[config.mk]
export PLATFORM = ihp-sg13g2
export DESIGN_NAME = xif_copro_issue_ctrl_flat
export DESIGN_NICKNAME = d
export VERILOG_FILES = /design/src/rtl/xif_copro_issue_ctrl_if.sv /design/src/rtl/xif_copro_issue_ctrl.sv /design/src/flat_wrapper.sv
export SDC_FILE = /design/constraint.sdc
export NUM_CORES = 1
export LEC_CHECK = 0
export ABC_AREA = 1
export BUFFER_PORTS_ARGS = -buffer_cell sg13g2_buf_2
export CORE_ASPECT_RATIO = 0.6
export CORE_MARGIN = 25
export CORE_UTILIZATION = 60
export CTS_CLUSTER_SIZE = 8
export DETAILED_ROUTE_END_ITERATION = 6
export GPL_TIMING_DRIVEN = 0
export PLACE_DENSITY = 0.82
export SYNTH_ARGS = -nofsm -noshare
export SYNTH_HDL_FRONTEND = slang
export SYNTH_SLANG_ARGS = --single-unit
[constraint.sdc]
create_clock -name clk_i -period 6 [get_ports clk_i]
set_input_delay 1.5 -clock clk_i [delete_from_list [all_inputs] [get_ports clk_i]]
set_output_delay 1.5 -clock clk_i [all_outputs]
set_load 0.01 [all_outputs]
[src/rtl/xif_copro_issue_ctrl_if.sv]
// Bundle of issue, commit, input-buffer, unit and writeback signals around
// xif_copro_issue_ctrl. The slave modport is the controller's view.
interface xif_copro_issue_ctrl_if #(
    parameter int NUM_RS    = 2,
    parameter int NUM_UNITS = 2,
    parameter int ID_WIDTH  = 4
);
    localparam int UW = (NUM_UNITS > 1) ? $clog2(NUM_UNITS) : 1;

    logic [NUM_RS-1:0]      prd_use_gprs_i;
    logic [NUM_RS-1:0]      issue_rs_valid_i;
    logic                   issue_ready_o;
    logic                   commit_valid_i;
    logic                   commit_kill_i;
    logic [ID_WIDTH-1:0]    commit_id_i;
    logic                   ibuf_push_ready_i;
    logic                   ibuf_pop_valid_i;
    logic                   ibuf_pop_ready_o;
    logic [ID_WIDTH-1:0]    head_id_i;
    logic [UW-1:0]          head_unit_i;
    logic [NUM_RS*5-1:0]    head_rs_i;
    logic [NUM_RS-1:0]      head_rs_copro_i;
    logic [4:0]             head_rd_i;
    logic                   head_rd_copro_i;
    logic [NUM_UNITS-1:0]   unit_in_valid_o;
    logic [NUM_UNITS-1:0]   unit_in_ready_i;
    logic [NUM_UNITS-1:0]   unit_out_valid_i;
    logic [NUM_UNITS-1:0]   unit_out_ready_o;
    logic [NUM_UNITS*5-1:0] unit_out_rd_i;
    logic [NUM_UNITS-1:0]   unit_out_rd_copro_i;
    logic [UW-1:0]          wb_sel_o;
    logic                   result_valid_o;
    logic                   result_ready_i;
    logic                   copreg_we_o;
    logic [4:0]             copreg_waddr_o;
    logic [NUM_RS-1:0]      fwd_o;
    logic                   drain_o;

    modport slave (
        input  prd_use_gprs_i, issue_rs_valid_i, commit_valid_i, commit_kill_i,
               commit_id_i, ibuf_push_ready_i, ibuf_pop_valid_i, head_id_i,
               head_unit_i, head_rs_i, head_rs_copro_i, head_rd_i, head_rd_copro_i,
               unit_in_ready_i, unit_out_valid_i, unit_out_rd_i, unit_out_rd_copro_i,
               result_ready_i,
        output issue_ready_o, ibuf_pop_ready_o, unit_in_valid_o, unit_out_ready_o,
               wb_sel_o, result_valid_o, copreg_we_o, copreg_waddr_o, fwd_o, drain_o
    );

    modport master (
        output prd_use_gprs_i, issue_rs_valid_i, commit_valid_i, commit_kill_i,
               commit_id_i, ibuf_push_ready_i, ibuf_pop_valid_i, head_id_i,
               head_unit_i, head_rs_i, head_rs_copro_i, head_rd_i, head_rd_copro_i,
               unit_in_ready_i, unit_out_valid_i, unit_out_rd_i, unit_out_rd_copro_i,
               result_ready_i,
        input  issue_ready_o, ibuf_pop_ready_o, unit_in_valid_o, unit_out_ready_o,
               wb_sel_o, result_valid_o, copreg_we_o, copreg_waddr_o, fwd_o, drain_o
    );
endinterface

[src/rtl/xif_copro_issue_ctrl.sv]
// Multi-unit issue/writeback controller for the XIF coprocessor: commit/kill
// scoreboard, register hazards, per-unit occupancy and round-robin writeback.
// Optional writeback-to-dispatch forwarding: define XIF_COPRO_FORWARD_EN.
// Handshakes: a transfer happens in a cycle where valid and ready are both 1;
// a producer holds valid (and its payload) until that cycle.
module xif_copro_issue_ctrl #(
    parameter int NUM_RS       = 2,
    parameter int NUM_UNITS    = 2,
    parameter int ID_WIDTH     = 4,
    parameter int MAX_INFLIGHT = 4
) (
    input  logic                  clk_i,
    input  logic                  rst_i,
    xif_copro_issue_ctrl_if.slave xif
);
    localparam int UW      = (NUM_UNITS > 1) ? $clog2(NUM_UNITS) : 1;
    localparam int NUM_IDS = 1 << ID_WIDTH;

    logic [NUM_IDS-1:0]   r_committed;
    logic [NUM_IDS-1:0]   r_killed;
    logic [31:0]          r_rd_busy;
    logic [3:0]           r_inflight [NUM_UNITS];
    logic [UW-1:0]        r_rr_ptr;

    logic                 w_commit_hit;
    logic                 w_head_committed;
    logic                 w_head_killed;
    logic                 w_drain;
    logic                 w_any_valid;
    logic [UW-1:0]        w_grant;
    logic [4:0]           w_wb_rd;
    logic                 w_wb_copro;
    logic                 w_wb_hs;
    logic                 w_copreg_we;
    logic [4:0]           w_copreg_waddr;
    logic [NUM_RS-1:0]    w_fwd;
    logic                 w_raw;
    logic                 w_waw;
    logic                 w_unit_ok;
    logic [3:0]           w_head_inflight;
    logic                 w_disp_ok;
    logic [NUM_UNITS-1:0] w_unit_in_valid;
    logic                 w_disp_hs;

    assign xif.issue_ready_o = (&(~xif.prd_use_gprs_i | xif.issue_rs_valid_i))
                               & xif.ibuf_push_ready_i;

    // A commit arriving in the same cycle as its head entry is honoured at once.
    assign w_commit_hit     = xif.commit_valid_i && (xif.commit_id_i == xif.head_id_i);
    assign w_head_committed = r_committed[xif.head_id_i] | (w_commit_hit & ~xif.commit_kill_i);
    assign w_head_killed    = r_killed[xif.head_id_i]    | (w_commit_hit &  xif.commit_kill_i);
    assign w_drain          = xif.ibuf_pop_valid_i & w_head_killed;

    // Round-robin search starting at the pointer; the grant only moves on a handshake.
    always_comb begin
        int  idx;
        logic found;
        w_grant    = '0;
        w_wb_rd    = '0;
        w_wb_copro = 1'b0;
        found      = 1'b0;
        for (int k = 0; k < NUM_UNITS; k++) begin
            idx = int'(r_rr_ptr) + k;
            if (idx >= NUM_UNITS) idx = idx - NUM_UNITS;
            if (!found && xif.unit_out_valid_i[idx]) begin
                w_grant = UW'(idx);
                found   = 1'b1;
            end
        end
        for (int u = 0; u < NUM_UNITS; u++) begin
            if (UW'(u) == w_grant) begin
                w_wb_rd    = xif.unit_out_rd_i[u*5 +: 5];
                w_wb_copro = xif.unit_out_rd_copro_i[u];
            end
        end
    end

    assign w_any_valid    = |xif.unit_out_valid_i;
    assign w_wb_hs        = w_any_valid & xif.result_ready_i;
    assign w_copreg_we    = w_wb_hs & w_wb_copro;
    assign w_copreg_waddr = w_wb_hs ? w_wb_rd : 5'd0;

    assign xif.wb_sel_o         = w_grant;
    assign xif.result_valid_o   = w_any_valid;
    assign xif.unit_out_ready_o = w_wb_hs ? (NUM_UNITS'(1) << w_grant) : '0;
    assign xif.copreg_we_o      = w_copreg_we;
    assign xif.copreg_waddr_o   = w_copreg_waddr;

    always_comb begin
        w_fwd = '0;
        w_raw = 1'b0;
        for (int i = 0; i < NUM_RS; i++) begin
`ifdef XIF_COPRO_FORWARD_EN
            w_fwd[i] = w_copreg_we & xif.head_rs_copro_i[i]
                       & (xif.head_rs_i[i*5 +: 5] == w_copreg_waddr);
`else
            w_fwd[i] = 1'b0;
`endif
            if (xif.head_rs_copro_i[i] && r_rd_busy[xif.head_rs_i[i*5 +: 5]] && !w_fwd[i])
                w_raw = 1'b1;
        end
    end

    assign xif.fwd_o = w_fwd;

    // A writer of the same rd retiring this cycle releases the WAW stall.
    assign w_waw = xif.head_rd_copro_i & r_rd_busy[xif.head_rd_i]
                   & ~(w_copreg_we && (w_copreg_waddr == xif.head_rd_i));

    always_comb begin
        w_unit_ok       = 1'b0;
        w_head_inflight = '0;
        for (int u = 0; u < NUM_UNITS; u++) begin
            if (UW'(u) == xif.head_unit_i) begin
                w_unit_ok       = 1'b1;
                w_head_inflight = r_inflight[u];
            end
        end
    end

    assign w_disp_ok = xif.ibuf_pop_valid_i & ~w_drain & w_head_committed & ~w_head_killed
                       & ~w_raw & ~w_waw & w_unit_ok
                       & (w_head_inflight < 4'(MAX_INFLIGHT));

    always_comb begin
        w_unit_in_valid = '0;
        for (int u = 0; u < NUM_UNITS; u++)
            w_unit_in_valid[u] = w_disp_ok && (UW'(u) == xif.head_unit_i);
    end

    assign w_disp_hs            = |(w_unit_in_valid & xif.unit_in_ready_i);
    assign xif.unit_in_valid_o  = w_unit_in_valid;
    assign xif.ibuf_pop_ready_o = w_drain | w_disp_hs;
    assign xif.drain_o          = w_drain;

    always_ff @(posedge clk_i) begin
        if (rst_i) begin
            r_committed <= '0;
            r_killed    <= '0;
            r_rd_busy   <= '0;
            r_rr_ptr    <= '0;
            for (int u = 0; u < NUM_UNITS; u++) r_inflight[u] <= '0;
        end else begin
            // A fresh commit on an ID overrides whatever state the ID held.
            if (xif.commit_valid_i) begin
                r_committed[xif.commit_id_i] <= ~xif.commit_kill_i;
                r_killed[xif.commit_id_i]    <=  xif.commit_kill_i;
            end
            if (w_disp_hs) r_committed[xif.head_id_i] <= 1'b0;
            if (w_drain)   r_killed[xif.head_id_i]    <= 1'b0;

            // Ordered so that a new writer's set beats a retiring writer's clear.
            if (w_copreg_we) r_rd_busy[w_copreg_waddr] <= 1'b0;
            if (w_disp_hs && xif.head_rd_copro_i) r_rd_busy[xif.head_rd_i] <= 1'b1;

            if (w_wb_hs)
                r_rr_ptr <= (int'(w_grant) == NUM_UNITS - 1) ? '0 : w_grant + 1'b1;

            for (int u = 0; u < NUM_UNITS; u++) begin
                if (w_disp_hs && (UW'(u) == xif.head_unit_i) && !(w_wb_hs && (UW'(u) == w_grant)))
                    r_inflight[u] <= r_inflight[u] + 4'd1;
                else if (w_wb_hs && (UW'(u) == w_grant) && !(w_disp_hs && (UW'(u) == xif.head_unit_i)))
                    r_inflight[u] <= r_inflight[u] - 4'd1;
            end
        end
    end
endmodule

[src/flat_wrapper.sv]
// flat-port wrapper written by rule: the top's interface ports become plain ports
module xif_copro_issue_ctrl_flat 
#(
    parameter int NUM_RS       = 2,
    parameter int NUM_UNITS    = 2,
    parameter int ID_WIDTH     = 4,
    parameter int MAX_INFLIGHT = 4
)
  (clk_i, rst_i, xif_prd_use_gprs_i, xif_issue_rs_valid_i, xif_commit_valid_i, xif_commit_kill_i, xif_commit_id_i, xif_ibuf_push_ready_i, xif_ibuf_pop_valid_i, xif_head_id_i, xif_head_unit_i, xif_head_rs_i, xif_head_rs_copro_i, xif_head_rd_i, xif_head_rd_copro_i, xif_unit_in_ready_i, xif_unit_out_valid_i, xif_unit_out_rd_i, xif_unit_out_rd_copro_i, xif_result_ready_i, xif_issue_ready_o, xif_ibuf_pop_ready_o, xif_unit_in_valid_o, xif_unit_out_ready_o, xif_wb_sel_o, xif_result_valid_o, xif_copreg_we_o, xif_copreg_waddr_o, xif_fwd_o, xif_drain_o);
  xif_copro_issue_ctrl_if #(.NUM_RS(NUM_RS), .NUM_UNITS(NUM_UNITS), .ID_WIDTH(ID_WIDTH)) xif_i ();
  input  logic clk_i;
  input  logic rst_i;
  input wire logic [$bits(xif_i.prd_use_gprs_i)-1:0] xif_prd_use_gprs_i;
  input wire logic [$bits(xif_i.issue_rs_valid_i)-1:0] xif_issue_rs_valid_i;
  input wire logic [$bits(xif_i.commit_valid_i)-1:0] xif_commit_valid_i;
  input wire logic [$bits(xif_i.commit_kill_i)-1:0] xif_commit_kill_i;
  input wire logic [$bits(xif_i.commit_id_i)-1:0] xif_commit_id_i;
  input wire logic [$bits(xif_i.ibuf_push_ready_i)-1:0] xif_ibuf_push_ready_i;
  input wire logic [$bits(xif_i.ibuf_pop_valid_i)-1:0] xif_ibuf_pop_valid_i;
  input wire logic [$bits(xif_i.head_id_i)-1:0] xif_head_id_i;
  input wire logic [$bits(xif_i.head_unit_i)-1:0] xif_head_unit_i;
  input wire logic [$bits(xif_i.head_rs_i)-1:0] xif_head_rs_i;
  input wire logic [$bits(xif_i.head_rs_copro_i)-1:0] xif_head_rs_copro_i;
  input wire logic [$bits(xif_i.head_rd_i)-1:0] xif_head_rd_i;
  input wire logic [$bits(xif_i.head_rd_copro_i)-1:0] xif_head_rd_copro_i;
  input wire logic [$bits(xif_i.unit_in_ready_i)-1:0] xif_unit_in_ready_i;
  input wire logic [$bits(xif_i.unit_out_valid_i)-1:0] xif_unit_out_valid_i;
  input wire logic [$bits(xif_i.unit_out_rd_i)-1:0] xif_unit_out_rd_i;
  input wire logic [$bits(xif_i.unit_out_rd_copro_i)-1:0] xif_unit_out_rd_copro_i;
  input wire logic [$bits(xif_i.result_ready_i)-1:0] xif_result_ready_i;
  output wire logic [$bits(xif_i.issue_ready_o)-1:0] xif_issue_ready_o;
  output wire logic [$bits(xif_i.ibuf_pop_ready_o)-1:0] xif_ibuf_pop_ready_o;
  output wire logic [$bits(xif_i.unit_in_valid_o)-1:0] xif_unit_in_valid_o;
  output wire logic [$bits(xif_i.unit_out_ready_o)-1:0] xif_unit_out_ready_o;
  output wire logic [$bits(xif_i.wb_sel_o)-1:0] xif_wb_sel_o;
  output wire logic [$bits(xif_i.result_valid_o)-1:0] xif_result_valid_o;
  output wire logic [$bits(xif_i.copreg_we_o)-1:0] xif_copreg_we_o;
  output wire logic [$bits(xif_i.copreg_waddr_o)-1:0] xif_copreg_waddr_o;
  output wire logic [$bits(xif_i.fwd_o)-1:0] xif_fwd_o;
  output wire logic [$bits(xif_i.drain_o)-1:0] xif_drain_o;
  assign xif_i.prd_use_gprs_i = xif_prd_use_gprs_i;
  assign xif_i.issue_rs_valid_i = xif_issue_rs_valid_i;
  assign xif_i.commit_valid_i = xif_commit_valid_i;
  assign xif_i.commit_kill_i = xif_commit_kill_i;
  assign xif_i.commit_id_i = xif_commit_id_i;
  assign xif_i.ibuf_push_ready_i = xif_ibuf_push_ready_i;
  assign xif_i.ibuf_pop_valid_i = xif_ibuf_pop_valid_i;
  assign xif_i.head_id_i = xif_head_id_i;
  assign xif_i.head_unit_i = xif_head_unit_i;
  assign xif_i.head_rs_i = xif_head_rs_i;
  assign xif_i.head_rs_copro_i = xif_head_rs_copro_i;
  assign xif_i.head_rd_i = xif_head_rd_i;
  assign xif_i.head_rd_copro_i = xif_head_rd_copro_i;
  assign xif_i.unit_in_ready_i = xif_unit_in_ready_i;
  assign xif_i.unit_out_valid_i = xif_unit_out_valid_i;
  assign xif_i.unit_out_rd_i = xif_unit_out_rd_i;
  assign xif_i.unit_out_rd_copro_i = xif_unit_out_rd_copro_i;
  assign xif_i.result_ready_i = xif_result_ready_i;
  assign xif_issue_ready_o = xif_i.issue_ready_o;
  assign xif_ibuf_pop_ready_o = xif_i.ibuf_pop_ready_o;
  assign xif_unit_in_valid_o = xif_i.unit_in_valid_o;
  assign xif_unit_out_ready_o = xif_i.unit_out_ready_o;
  assign xif_wb_sel_o = xif_i.wb_sel_o;
  assign xif_result_valid_o = xif_i.result_valid_o;
  assign xif_copreg_we_o = xif_i.copreg_we_o;
  assign xif_copreg_waddr_o = xif_i.copreg_waddr_o;
  assign xif_fwd_o = xif_i.fwd_o;
  assign xif_drain_o = xif_i.drain_o;
  xif_copro_issue_ctrl #(.NUM_RS(NUM_RS), .NUM_UNITS(NUM_UNITS), .ID_WIDTH(ID_WIDTH), .MAX_INFLIGHT(MAX_INFLIGHT)) u_core (.clk_i(clk_i), .rst_i(rst_i), .xif(xif_i));
endmodule
==> results of run 1 <==
-- power by group --
part	switching [mW]	total, mW	internal, mW
Combinational	0.0912	0.135	0.0437
Clock	0.176	0.578	0.402
Sequential	0.00305	0.671	0.668
Total	0.270	1.38	1.11
-- cell type report --
| cell class | instances | area, um^2 |
|---|---|---|
| multi-input cells | 636 | 5550 |
| fillers | 805 | 4200 |
| flip-flops and latches | 73 | 3580 |
| repair buffers | 92 | 771 |
| clock buffers | 17 | 749 |
| tie cells | 75 | 544 |
| plain buffers | 50 | 526 |
| inverters | 90 | 504 |
| clock inverters | 7 | 38.1 |
-- layer usage --
metal | track usage | share of wire
Metal5 | 0 | 0.0069
Metal4 | 0.00208 | 0.064
Metal3 | 0.217 | 0.52
Metal2 | 0.241 | 0.40
-- placed cells by master (no fill, tap or decap), drive strengths merged --
master    n
tiehi    73
and2      2
tielo     2
nand2b    9
inv      97
nand2   179
nor3     65
dfrbpq   73
nand3b    3
a22oi     5
a21oi    86
o21ai    57
nor2     74
buf     159
nand3   101
nor2b    20
a221oi    1
nand4     5
xnor2     9
and3      2
nor4     17
or2       1
-- kinds of logic after synthesis --
| family | share of synthesized area |
|---|---|
| other | 0.00143 |
| buffers and inverters | 0.101 |
| xor gates and xnor gates | 0.0128 |
| DFF | 0.352 |
| and+or+nand+nor | 0.398 |
| AOI/OAI and AO/OA | 0.135 |
-- state kept, by name, summed over array words and instances, names as in the netlist --
signal and cells:
u_core.r_committed 16, u_core.r_inflight 8, u_core.r_killed 16, u_core.r_rd_busy 32, u_core.r_rr_ptr 1
-- worst reg2reg max path, delay by kind of cell, from the launching register on --
kind                      cells  stage delay (ns)
AOI/OAI and AO/OA             2             0.16
xor gates and xnor gates      1             0.08
buffers and inverters         7             0.83
DFF                           1             0.22
and+or+nand+nor              13             1.20
-- stage by stage --
stage           util  power, mW  area [um^2]
2_1_floorplan      -      0.756        10700
3_3_place_gp   0.681      0.794        11200
3_5_place_dp   0.697      0.805        11500
4_1_cts        0.745       1.38        12300
5_1_grt        0.745       1.42        12300
6_report       0.745       1.38        12300
-- final timing paths --
check | end | depth (start not counted) | slack (ns) | start
min | u_core.r_killed[1] | 2 | 0.31 | u_core.r_killed[1]
max reg2reg | u_core.r_rd_busy[30] | 23 | 3.39 | u_core.r_rr_ptr
min reg2reg | u_core.r_killed[1] | 2 | 0.31 | u_core.r_killed[1]
max | xif_ibuf_pop_ready_o | 25 | 0.26 | xif_head_rd_i[0]
==> impl_metrics.yaml, run 1 <==
timing:
  setup_viol: 0
  drv_fanout: 1
  drv_slew: 0
  grt_setup_unrepaired: "false"
  fmax_mhz: 174
  timing_hold_violations_final: 0
  final.setup_skew_ns: 0.0160
  setup-tns-final_ns: 0
  timing.final.ws_setup_ns: 0.258
  fin_crit_sh: 0.957
  maxSlewHeadroom: 0.751
  holdWs_ns: 0.308
  tightest_slew_ns: 0.625
  period_minus_slack_ns: 5.74
drt:
  wl_per_cell_um: 27.0
  post-route-drc-count: 0
  metal3_wirelength_um: 14700
  drt-total-wl_um: 28100
  metal4_length_um: 1800
  wl_metal2_um: 11400
  drt_iter0_drc: 695
  vias: 6539
  dr.pass1.iters: 5
  drt-vias-per-instance: 6.29
  drt.antenna.violating_nets: 0
grt:
  grt_use_total: 0.114
  grt_pass1_wl_um: 42800
  grt_antenna_before_repair: 0
  grt_pass1_vias: 6456
  gr-total-overflow: 0
  grt_max_degree: 17
floorplanning:
  die-area_um2: 32900
  core_um2: 16500
  fp.dieH_um: 151
  tap_cells: 0
  ios: 71
  num_rows: 26
  initial_core_util: 0.618
  dieWidth_um: 218
synthesis:
  synth.top_cell.area_share: 0.352
  netlist_area_um2: 10200
  ys_ff_latch: 73
  seq_area_frac_synth: 0.352
  synth_common_cells: "160 x nand2_1, 101 x nand3_1, 85 x a21oi_1, 84 x inv_1, 73 x dfrbpq_1"
  synth_cell_types: 31
  postSynthCellCount: 851
  syn_avg_cell_area_um2: 12.0
  synth.most_common_cell: "nand2_1"
  yosys_warnings: 1
  synth_top_area_cell: "dfrbpq_1"
  synth_area_leaders: "dfrbpq_1 35%, nand2_1 11%, nand3_1 9.0%"
  synthFlopType: "dfrbpq_1"
critical_path:
  startpoint_type: "input pin"
  critPathArrivalTime_ns: 4.24
  path_max_fanout: 8
  crit_type: "in -> out"
  critPathTopFamily: "buffers and inverters"
  critical_path.max_stage_delay_ns: 0.23
  end_kind: "output port"
  critPathBufInv: 10
  worst_path_max_delay_cell: "buf_1"
  critical_path_required_ns: 4.50
clock_network:
  clock_latency_ns: 0.30
  htreeDepth: 4
  clock_path_buffers: 2
  postCtsSetupBuffers: 0
  hold_buffers: 0
  cts_root_buf: "buf_8"
  cts_tree: "done"
  numCtsBuffers: 17
  path_clk_slew_ns: 0.03
  cts_resized: 0
  cts_sinks: 73
place:
  gp_congestion: 0.573
  io_buffers: 57
  placedCellCount: 1016
  place_ws_ns: 0.434
  dp_hpwl_um: 22500
power_and_ir_drop:
  vdd_drop_max_uv: 1880
  power.density_nw_per_um2: 113
  p_leak_nw: 325
cells_and_area:
  synthToLayoutAreaGrowth_pct: 20.5
  final_nets: 1089
  stdcell_count: 1040
  diodes: 0
  drive_gt1_frac: 0.128
job:
  maxCapViolCount: 0
hold_path:
  hold_class: "reg -> reg"
run_status:
  violations: "max-fanout violations"
  status: "finished with violations"
Note: power is estimated with default switching activity, not from simulation.
==> inputs of run 2 (changes only) <==
--- a/config.mk
+++ b/config.mk
@@ -9,11 +9,11 @@
 export BUFFER_PORTS_ARGS = -buffer_cell sg13g2_buf_2
 export CORE_ASPECT_RATIO = 0.6
 export CORE_MARGIN = 25
-export CORE_UTILIZATION = 60
+export CORE_UTILIZATION = 55
 export CTS_CLUSTER_SIZE = 8
 export DETAILED_ROUTE_END_ITERATION = 6
 export GPL_TIMING_DRIVEN = 0
-export PLACE_DENSITY = 0.82
+export PLACE_DENSITY = 0.76
 export SYNTH_ARGS = -nofsm -noshare
 export SYNTH_HDL_FRONTEND = slang
 export SYNTH_SLANG_ARGS = --single-unit
==> run 2 against run 1 <==
Compared with the run above:
- the run still ends with max-fanout violations unresolved
- worst hold slack worse by 0.0094 ns
- non-clock buffer count stayed put
- largest cell class unchanged
- global-route usage is 0.76 points lower
- via count is 1.5% lower
- sequential power hardly changed
==> impl_metrics.yaml, run 2 (synthesis results as in run 1) <==
clock_network:
  numCtsBuffers: 17
  hold_buffers: 0
  htreeDepth: 4
  postCtsSetupBuffers: 0
  cts_tree: "done"
  clock_latency_ns: 0.30
  path_clk_slew_ns: 0.03
  cts_root_buf: "buf_8"
  clock_path_buffers: 2
  cts_resized: 0
  cts_sinks: 73
cells_and_area:
  final_nets: 1089
  fin_util: 0.688
  fill_cells: 956
  drive_gt1_frac: 0.128
  multi_input_area_um2: 5550
  postLayoutCellArea_um2: 12300
  register_area_um2: 3580
  top_regs: "u_core.r_rd_busy x32, u_core.r_committed x16, u_core.r_killed x16"
  mostFrequentLayoutCells: "160 x nand2_1, 101 x nand3_1, 91 x inv_1"
  final_common_cell: "nand2_1"
  top_register: "u_core.r_rd_busy"
  synthToLayoutAreaGrowth_pct: 20.5
  stdcell_count: 1040
  largest_register_ffs: 32
  diodes: 0
grt:
  gr-total-overflow: 0
  grt_use_total: 0.107
  metal3_usage: 0.203
  gr-usage-metal2: 0.222
  gr-max-usage-layer: "Metal2"
  grt_pass1_vias: 6465
  grt_antenna_before_repair: 0
  grt_pass1_wl_um: 43100
  grt_max_degree: 17
  grt_util_metal4: 0.00355
hold_path:
  hold_path_end: "u_core.r_killed[3]"
  hold_class: "reg -> reg"
  hold_path_depth: 2
  hold_start: "u_core.r_killed[3]"
run_status:
  violations: "max-fanout violations"
  status: "finished with violations"
floorplanning:
  fp.dieH_um: 155
  ios: 71
  initial_core_util: 0.570
  num_rows: 27
  tap_cells: 0
  dieWidth_um: 226
  core_um2: 17800
  die-area_um2: 35000
critical_path:
  reg2reg_to: "u_core.r_rd_busy[17]"
  startpoint_type: "input pin"
  r2r_start: "u_core.r_rr_ptr"
  crit_type: "in -> out"
  critPathTopFamily: "buffers and inverters"
  end_kind: "output port"
  critical_path_required_ns: 4.50
  critPathArrivalTime_ns: 4.12
  path_max_fanout: 8
  ff2ff_setup_slack_ns: 3.26
  worstRegToRegCells: 23
  critPathBufInv: 10
  worst_path_max_delay_cell: "buf_1"
  critical_path.max_stage_delay_ns: 0.23
timing:
  fmax_mhz: 178
  timing.final.ws_setup_ns: 0.384
  maxSlewHeadroom: 0.763
  final.setup_skew_ns: 0.00755
  setup-tns-final_ns: 0
  holdWs_ns: 0.298
  drv_slew: 0
  period_minus_slack_ns: 5.62
  timing_hold_violations_final: 0
  fin_crit_sh: 0.936
  drv_fanout: 1
  tightest_slew_ns: 0.593
  setup_viol: 0
  grt_setup_unrepaired: "false"
place:
  io_buffers: 57
  place_area_um2: 11500
  gp_congestion: 0.568
  place_ws_ns: 0.478
  dp_hpwl_um: 22200
  placedCellCount: 1016
drt:
  drt.antenna.violating_nets: 0
  drt-vias-per-instance: 6.19
  dr.pass1.iters: 4
  wl_per_cell_um: 26.7
  post-route-drc-count: 0
  drt_iter0_drc: 669
  vias: 6438
  drt-total-wl_um: 27800
power_and_ir_drop:
  pwr-share-comb: 0.097
  p_clk_frac: 0.418
  internal_power_mw: 1.11
  p_switching_mw: 0.269
  power_mw: 1.38
  p_leak_nw: 405
  sw_frac_of_total: 0.195
  power_frac_seq: 0.485
  vdd_drop_max_uv: 1890
  power.density_nw_per_um2: 113
job:
  maxCapViolCount: 0
## run 2: cell counts in the layout (fill, tap and decap cells not counted)
Identical to the previous run, type by type.
## run 2: layout make-up
class / instances / area share
Multi-Input combinational cell: 636 / 0.453
Sequential cell: 73 / 0.292
Timing Repair Buffer: 92 / 0.0629
Clock buffer: 17 / 0.0611
Tie cell: 75 / 0.0444
Buffer: 50 / 0.0429
Inverter: 90 / 0.0411
Clock inverter: 7 / 0.00311
## run 2: worst reg2reg max path, stage delays in order (launching register included)
cell and delay (ns):
dfrbpq_1 0.21, inv_4 0.03, nand2_2 0.05, nand2_2 0.11, nor2_2 0.17, nand2_1 0.11
o21ai_1 0.06, buf_2 0.13, xnor2_1 0.08, nor2_1 0.10, nand2_2 0.07, nand2_2 0.03
nand2_2 0.08, nor2_2 0.06, nand3_1 0.16, nand2_1 0.12, inv_2 0.06, buf_1 0.17
nor2b_1 0.09, buf_4 0.14, buf_8 0.08, buf_1 0.16, nand3_1 0.15, a21oi_1 0.14
## run 2: routing by layer
layer	routed length, um	vias to the layer above
Metal5	84	-
Metal4	1510	13
Metal3	14900	340
Metal2	11400	2913
Metal1	-	3172
## run 2: how the worst max path moves through the flow
stage                       startpoint              endpoint  slack (ns)  cells after the start
6_report              xif_head_rd_i[0]  xif_ibuf_pop_ready_o        0.38                     25
3_3_place_gp          xif_head_id_i[0]  xif_ibuf_pop_ready_o        1.14                     18
5_1_grt               xif_head_rd_i[0]  xif_ibuf_pop_ready_o        0.13                     25
3_5_place_dp          xif_head_rd_i[0]  xif_ibuf_pop_ready_o        0.48                     25
4_1_cts               xif_head_rd_i[0]  xif_ibuf_pop_ready_o        0.46                     25
2_1_floorplan  xif_unit_out_valid_i[0]  xif_ibuf_pop_ready_o        1.67                     17
## run 2: power by group through the flow
stage	clock, mW	sequential, mW	combinational (mW)
after floorplan	0	0.675	0.0810
after global placement	0	0.676	0.120
after detailed placement	0	0.676	0.129
after CTS	0.581	0.670	0.130
after global routing	0.601	0.671	0.147
final	0.578	0.671	0.135
==> inputs of run 3 (changes only) <==
--- a/config.mk
+++ b/config.mk
@@ -9,7 +9,7 @@
 export BUFFER_PORTS_ARGS = -buffer_cell sg13g2_buf_2
 export CORE_ASPECT_RATIO = 0.6
 export CORE_MARGIN = 25
-export CORE_UTILIZATION = 55
+export CORE_UTILIZATION = 52
 export CTS_CLUSTER_SIZE = 8
 export DETAILED_ROUTE_END_ITERATION = 6
 export GPL_TIMING_DRIVEN = 0
==> constraint.sdc (replaced) <==
create_clock -name clk_i -period 5.1 [get_ports clk_i]
set_input_delay 1.275 -clock clk_i [delete_from_list [all_inputs] [get_ports clk_i]]
set_output_delay 1.275 -clock clk_i [all_outputs]
set_load 0.01 [all_outputs]
==> run 3 against run 2 <==
Compared with the run above:
- the flow still finishes with violations (max-fanout violations)
- final cell count grew 0.38%
- sequential cell count is the same
- global-route usage shrank 0.88 points
- sequential share of layout area shrank 0.082 points
- clock skew shrank 0.0017 ns
- non-clock buffer count grew 4
- clock power grew 17%
==> impl_metrics.yaml, run 3 (synthesis results as in run 1) <==
run_status:
  status: "finished with violations"
  violations: "max-fanout violations"
drt:
  drt.antenna.violating_nets: 0
  drt-total-wl_um: 26700
  vias: 6187
  drt_iter0_drc: 589
  wl_per_cell_um: 25.6
  dr.pass1.iters: 6
  drt-vias-per-instance: 5.93
  post-route-drc-count: 0
power_and_ir_drop:
  p_clk_frac: 0.416
  internal_power_mw: 1.31
  power.density_nw_per_um2: 132
  pwr-share-comb: 0.097
  p_leak_nw: 478
  power_frac_seq: 0.487
  p_switching_mw: 0.310
  vdd_drop_max_uv: 3200
  sw_frac_of_total: 0.192
grt:
  grt_pass1_vias: 6372
  grt_antenna_before_repair: 0
  grt_max_degree: 17
  grt_use_total: 0.0979
  gr-total-overflow: 0
  grt_pass1_wl_um: 41300
hold_path:
  hold_path_depth: 2
  hold_class: "reg -> reg"
  hold_start: "u_core.r_killed[5]"
timing:
  fin_crit_sh: 0.962
  fmax_mhz: 204
  tightest_slew_ns: 0.548
  drv_fanout: 1
  drv_slew: 0
  final.setup_skew_ns: 0.00587
  period_minus_slack_ns: 4.91
  timing.final.ws_setup_ns: 0.193
  setup-tns-final_ns: 0
  timing_hold_violations_final: 0
  grt_setup_unrepaired: "false"
  maxSlewHeadroom: 0.782
  setup_viol: 0
critical_path:
  worst_path_max_delay_cell: "buf_1"
  crit_chain: "buf_8 > buf_1 > nor2_2 > buf_2 > buf_1 > nand2_1 > o21ai_1 > nor2_1 > nor2b_1 > nor2_1 > nand2_1 > nor2_1 > nor2b_1 > nand2_2 > nand2_2 > nor2_2 > nand3_1 > nand2_1 > inv_2 > buf_1 > buf_1 > buf_2 > nand2_1 > buf_2"
  crit_path_start: "xif_head_rd_i[0]"
  end_kind: "output port"
  cp.depth: 24
  critPathBufInv: 9
  path_max_fanout: 8
  worstRegToRegCells: 23
  ff2ff_setup_slack_ns: 2.61
  r2r_start: "u_core.r_rr_ptr"
  critPathTopFamily: "buffers and inverters"
  critical_path.max_stage_delay_ns: 0.23
  critPathArrivalTime_ns: 3.63
  startpoint_type: "input pin"
  critical_path_required_ns: 3.83
  crit_type: "in -> out"
clock_network:
  clock_latency_ns: 0.29
  htreeDepth: 4
  cts_sinks: 73
  numCtsBuffers: 17
  clock_path_buffers: 2
  cts_tree: "done"
  path_clk_slew_ns: 0.03
  cts_root_buf: "buf_8"
place:
  place_area_um2: 11500
  gp_congestion: 0.550
  place_ws_ns: 0.0463
  dp_hpwl_um: 21300
  io_buffers: 57
cells_and_area:
  drive_gt1_frac: 0.130
  postLayoutCellArea_um2: 12300
  synthToLayoutAreaGrowth_pct: 20.9
  diodes: 0
  final_common_cell: "nand2_1"
  top_register: "u_core.r_rd_busy"
  final_nets: 1093
  largest_register_ffs: 32
  mostFrequentLayoutCells: "160 x nand2_1, 101 x nand3_1, 90 x inv_1"
  top_regs: "u_core.r_rd_busy x32, u_core.r_committed x16, u_core.r_killed x16"
floorplanning:
  dieWidth_um: 231
  tap_cells: 0
  die-area_um2: 36500
  core_um2: 19100
  initial_core_util: 0.534
  num_rows: 28
  fp.dieH_um: 158
  ios: 71
job:
  maxCapViolCount: 0
-- run 3: cell types whose count changed in the layout (fill, tap and decap cells not counted), sizes merged --
cell / delta
buf: +4
-- run 3: routing by layer --
layer	GRT usage	routed length, um	vias to the layer above
Metal1	-	-	3187
Metal2	0.190	10600	2779
Metal3	0.196	15000	192
Metal4	0.000124	793	29
Metal5	0.00336	324	-
-- run 3: area by class of cell --
type                    count  area, um^2
flip-flops and latches     73        3580
inverters                  90         506
clock buffers              17         749
plain buffers              50         526
repair buffers             96         804
fillers                  1051        6760
clock inverters             7        38.1
tie cells                  75         544
multi-input cells         636        5550
-- run 3: through the flow --
stage	hold WS, ns	cells	power (mW)	util
floorplan	0.273	924	0.890	-
global placement	0.292	981	0.938	0.589
detailed placement	0.293	1016	0.946	0.602
CTS	0.300	1040	1.62	0.644
global route	0.323	1044	1.67	0.645
finish	0.308	1044	1.62	0.645
-- run 3: final timing paths --
kind / endpoint
setup / recovery: xif_ibuf_pop_ready_o
setup reg to reg: u_core.r_rd_busy[30]
hold / removal: u_core.r_killed[5]
hold reg to reg: u_core.r_killed[5]
-- run 3: what timing repair did --
item,in CTS,in global routing
resized for setup,0,3
hold buffers,0,0
setup buffers,0,4
endpoints found under the setup margin,0,1
-- run 3: power by group through the flow --
stage / registers (mW) / logic, mW / clock network, mW
finish: 0.789 / 0.157 / 0.675
global route: 0.789 / 0.173 / 0.705
CTS: 0.789 / 0.151 / 0.681
detailed placement: 0.796 / 0.150 / 0
global placement: 0.796 / 0.143 / 0
floorplan: 0.795 / 0.0953 / 0
-- run 3: worst register-to-register path, stage delays in order (launching register included) --
cell	delay, ns
dfrbpq_1	0.21
inv_4	0.03
nand2_2	0.05
nand2_2	0.11
nor2_2	0.18
nand2_2	0.07
o21ai_1	0.07
buf_8	0.12
nand3_1	0.10
nor2_2	0.08
nand2_2	0.05
nand2_2	0.03
nand2_2	0.08
nor3_2	0.12
nand2_2	0.09
nand2_1	0.07
inv_2	0.05
buf_1	0.15
nor2b_1	0.09
buf_4	0.14
buf_8	0.08
buf_1	0.16
nand3_1	0.13
a21oi_1	0.09
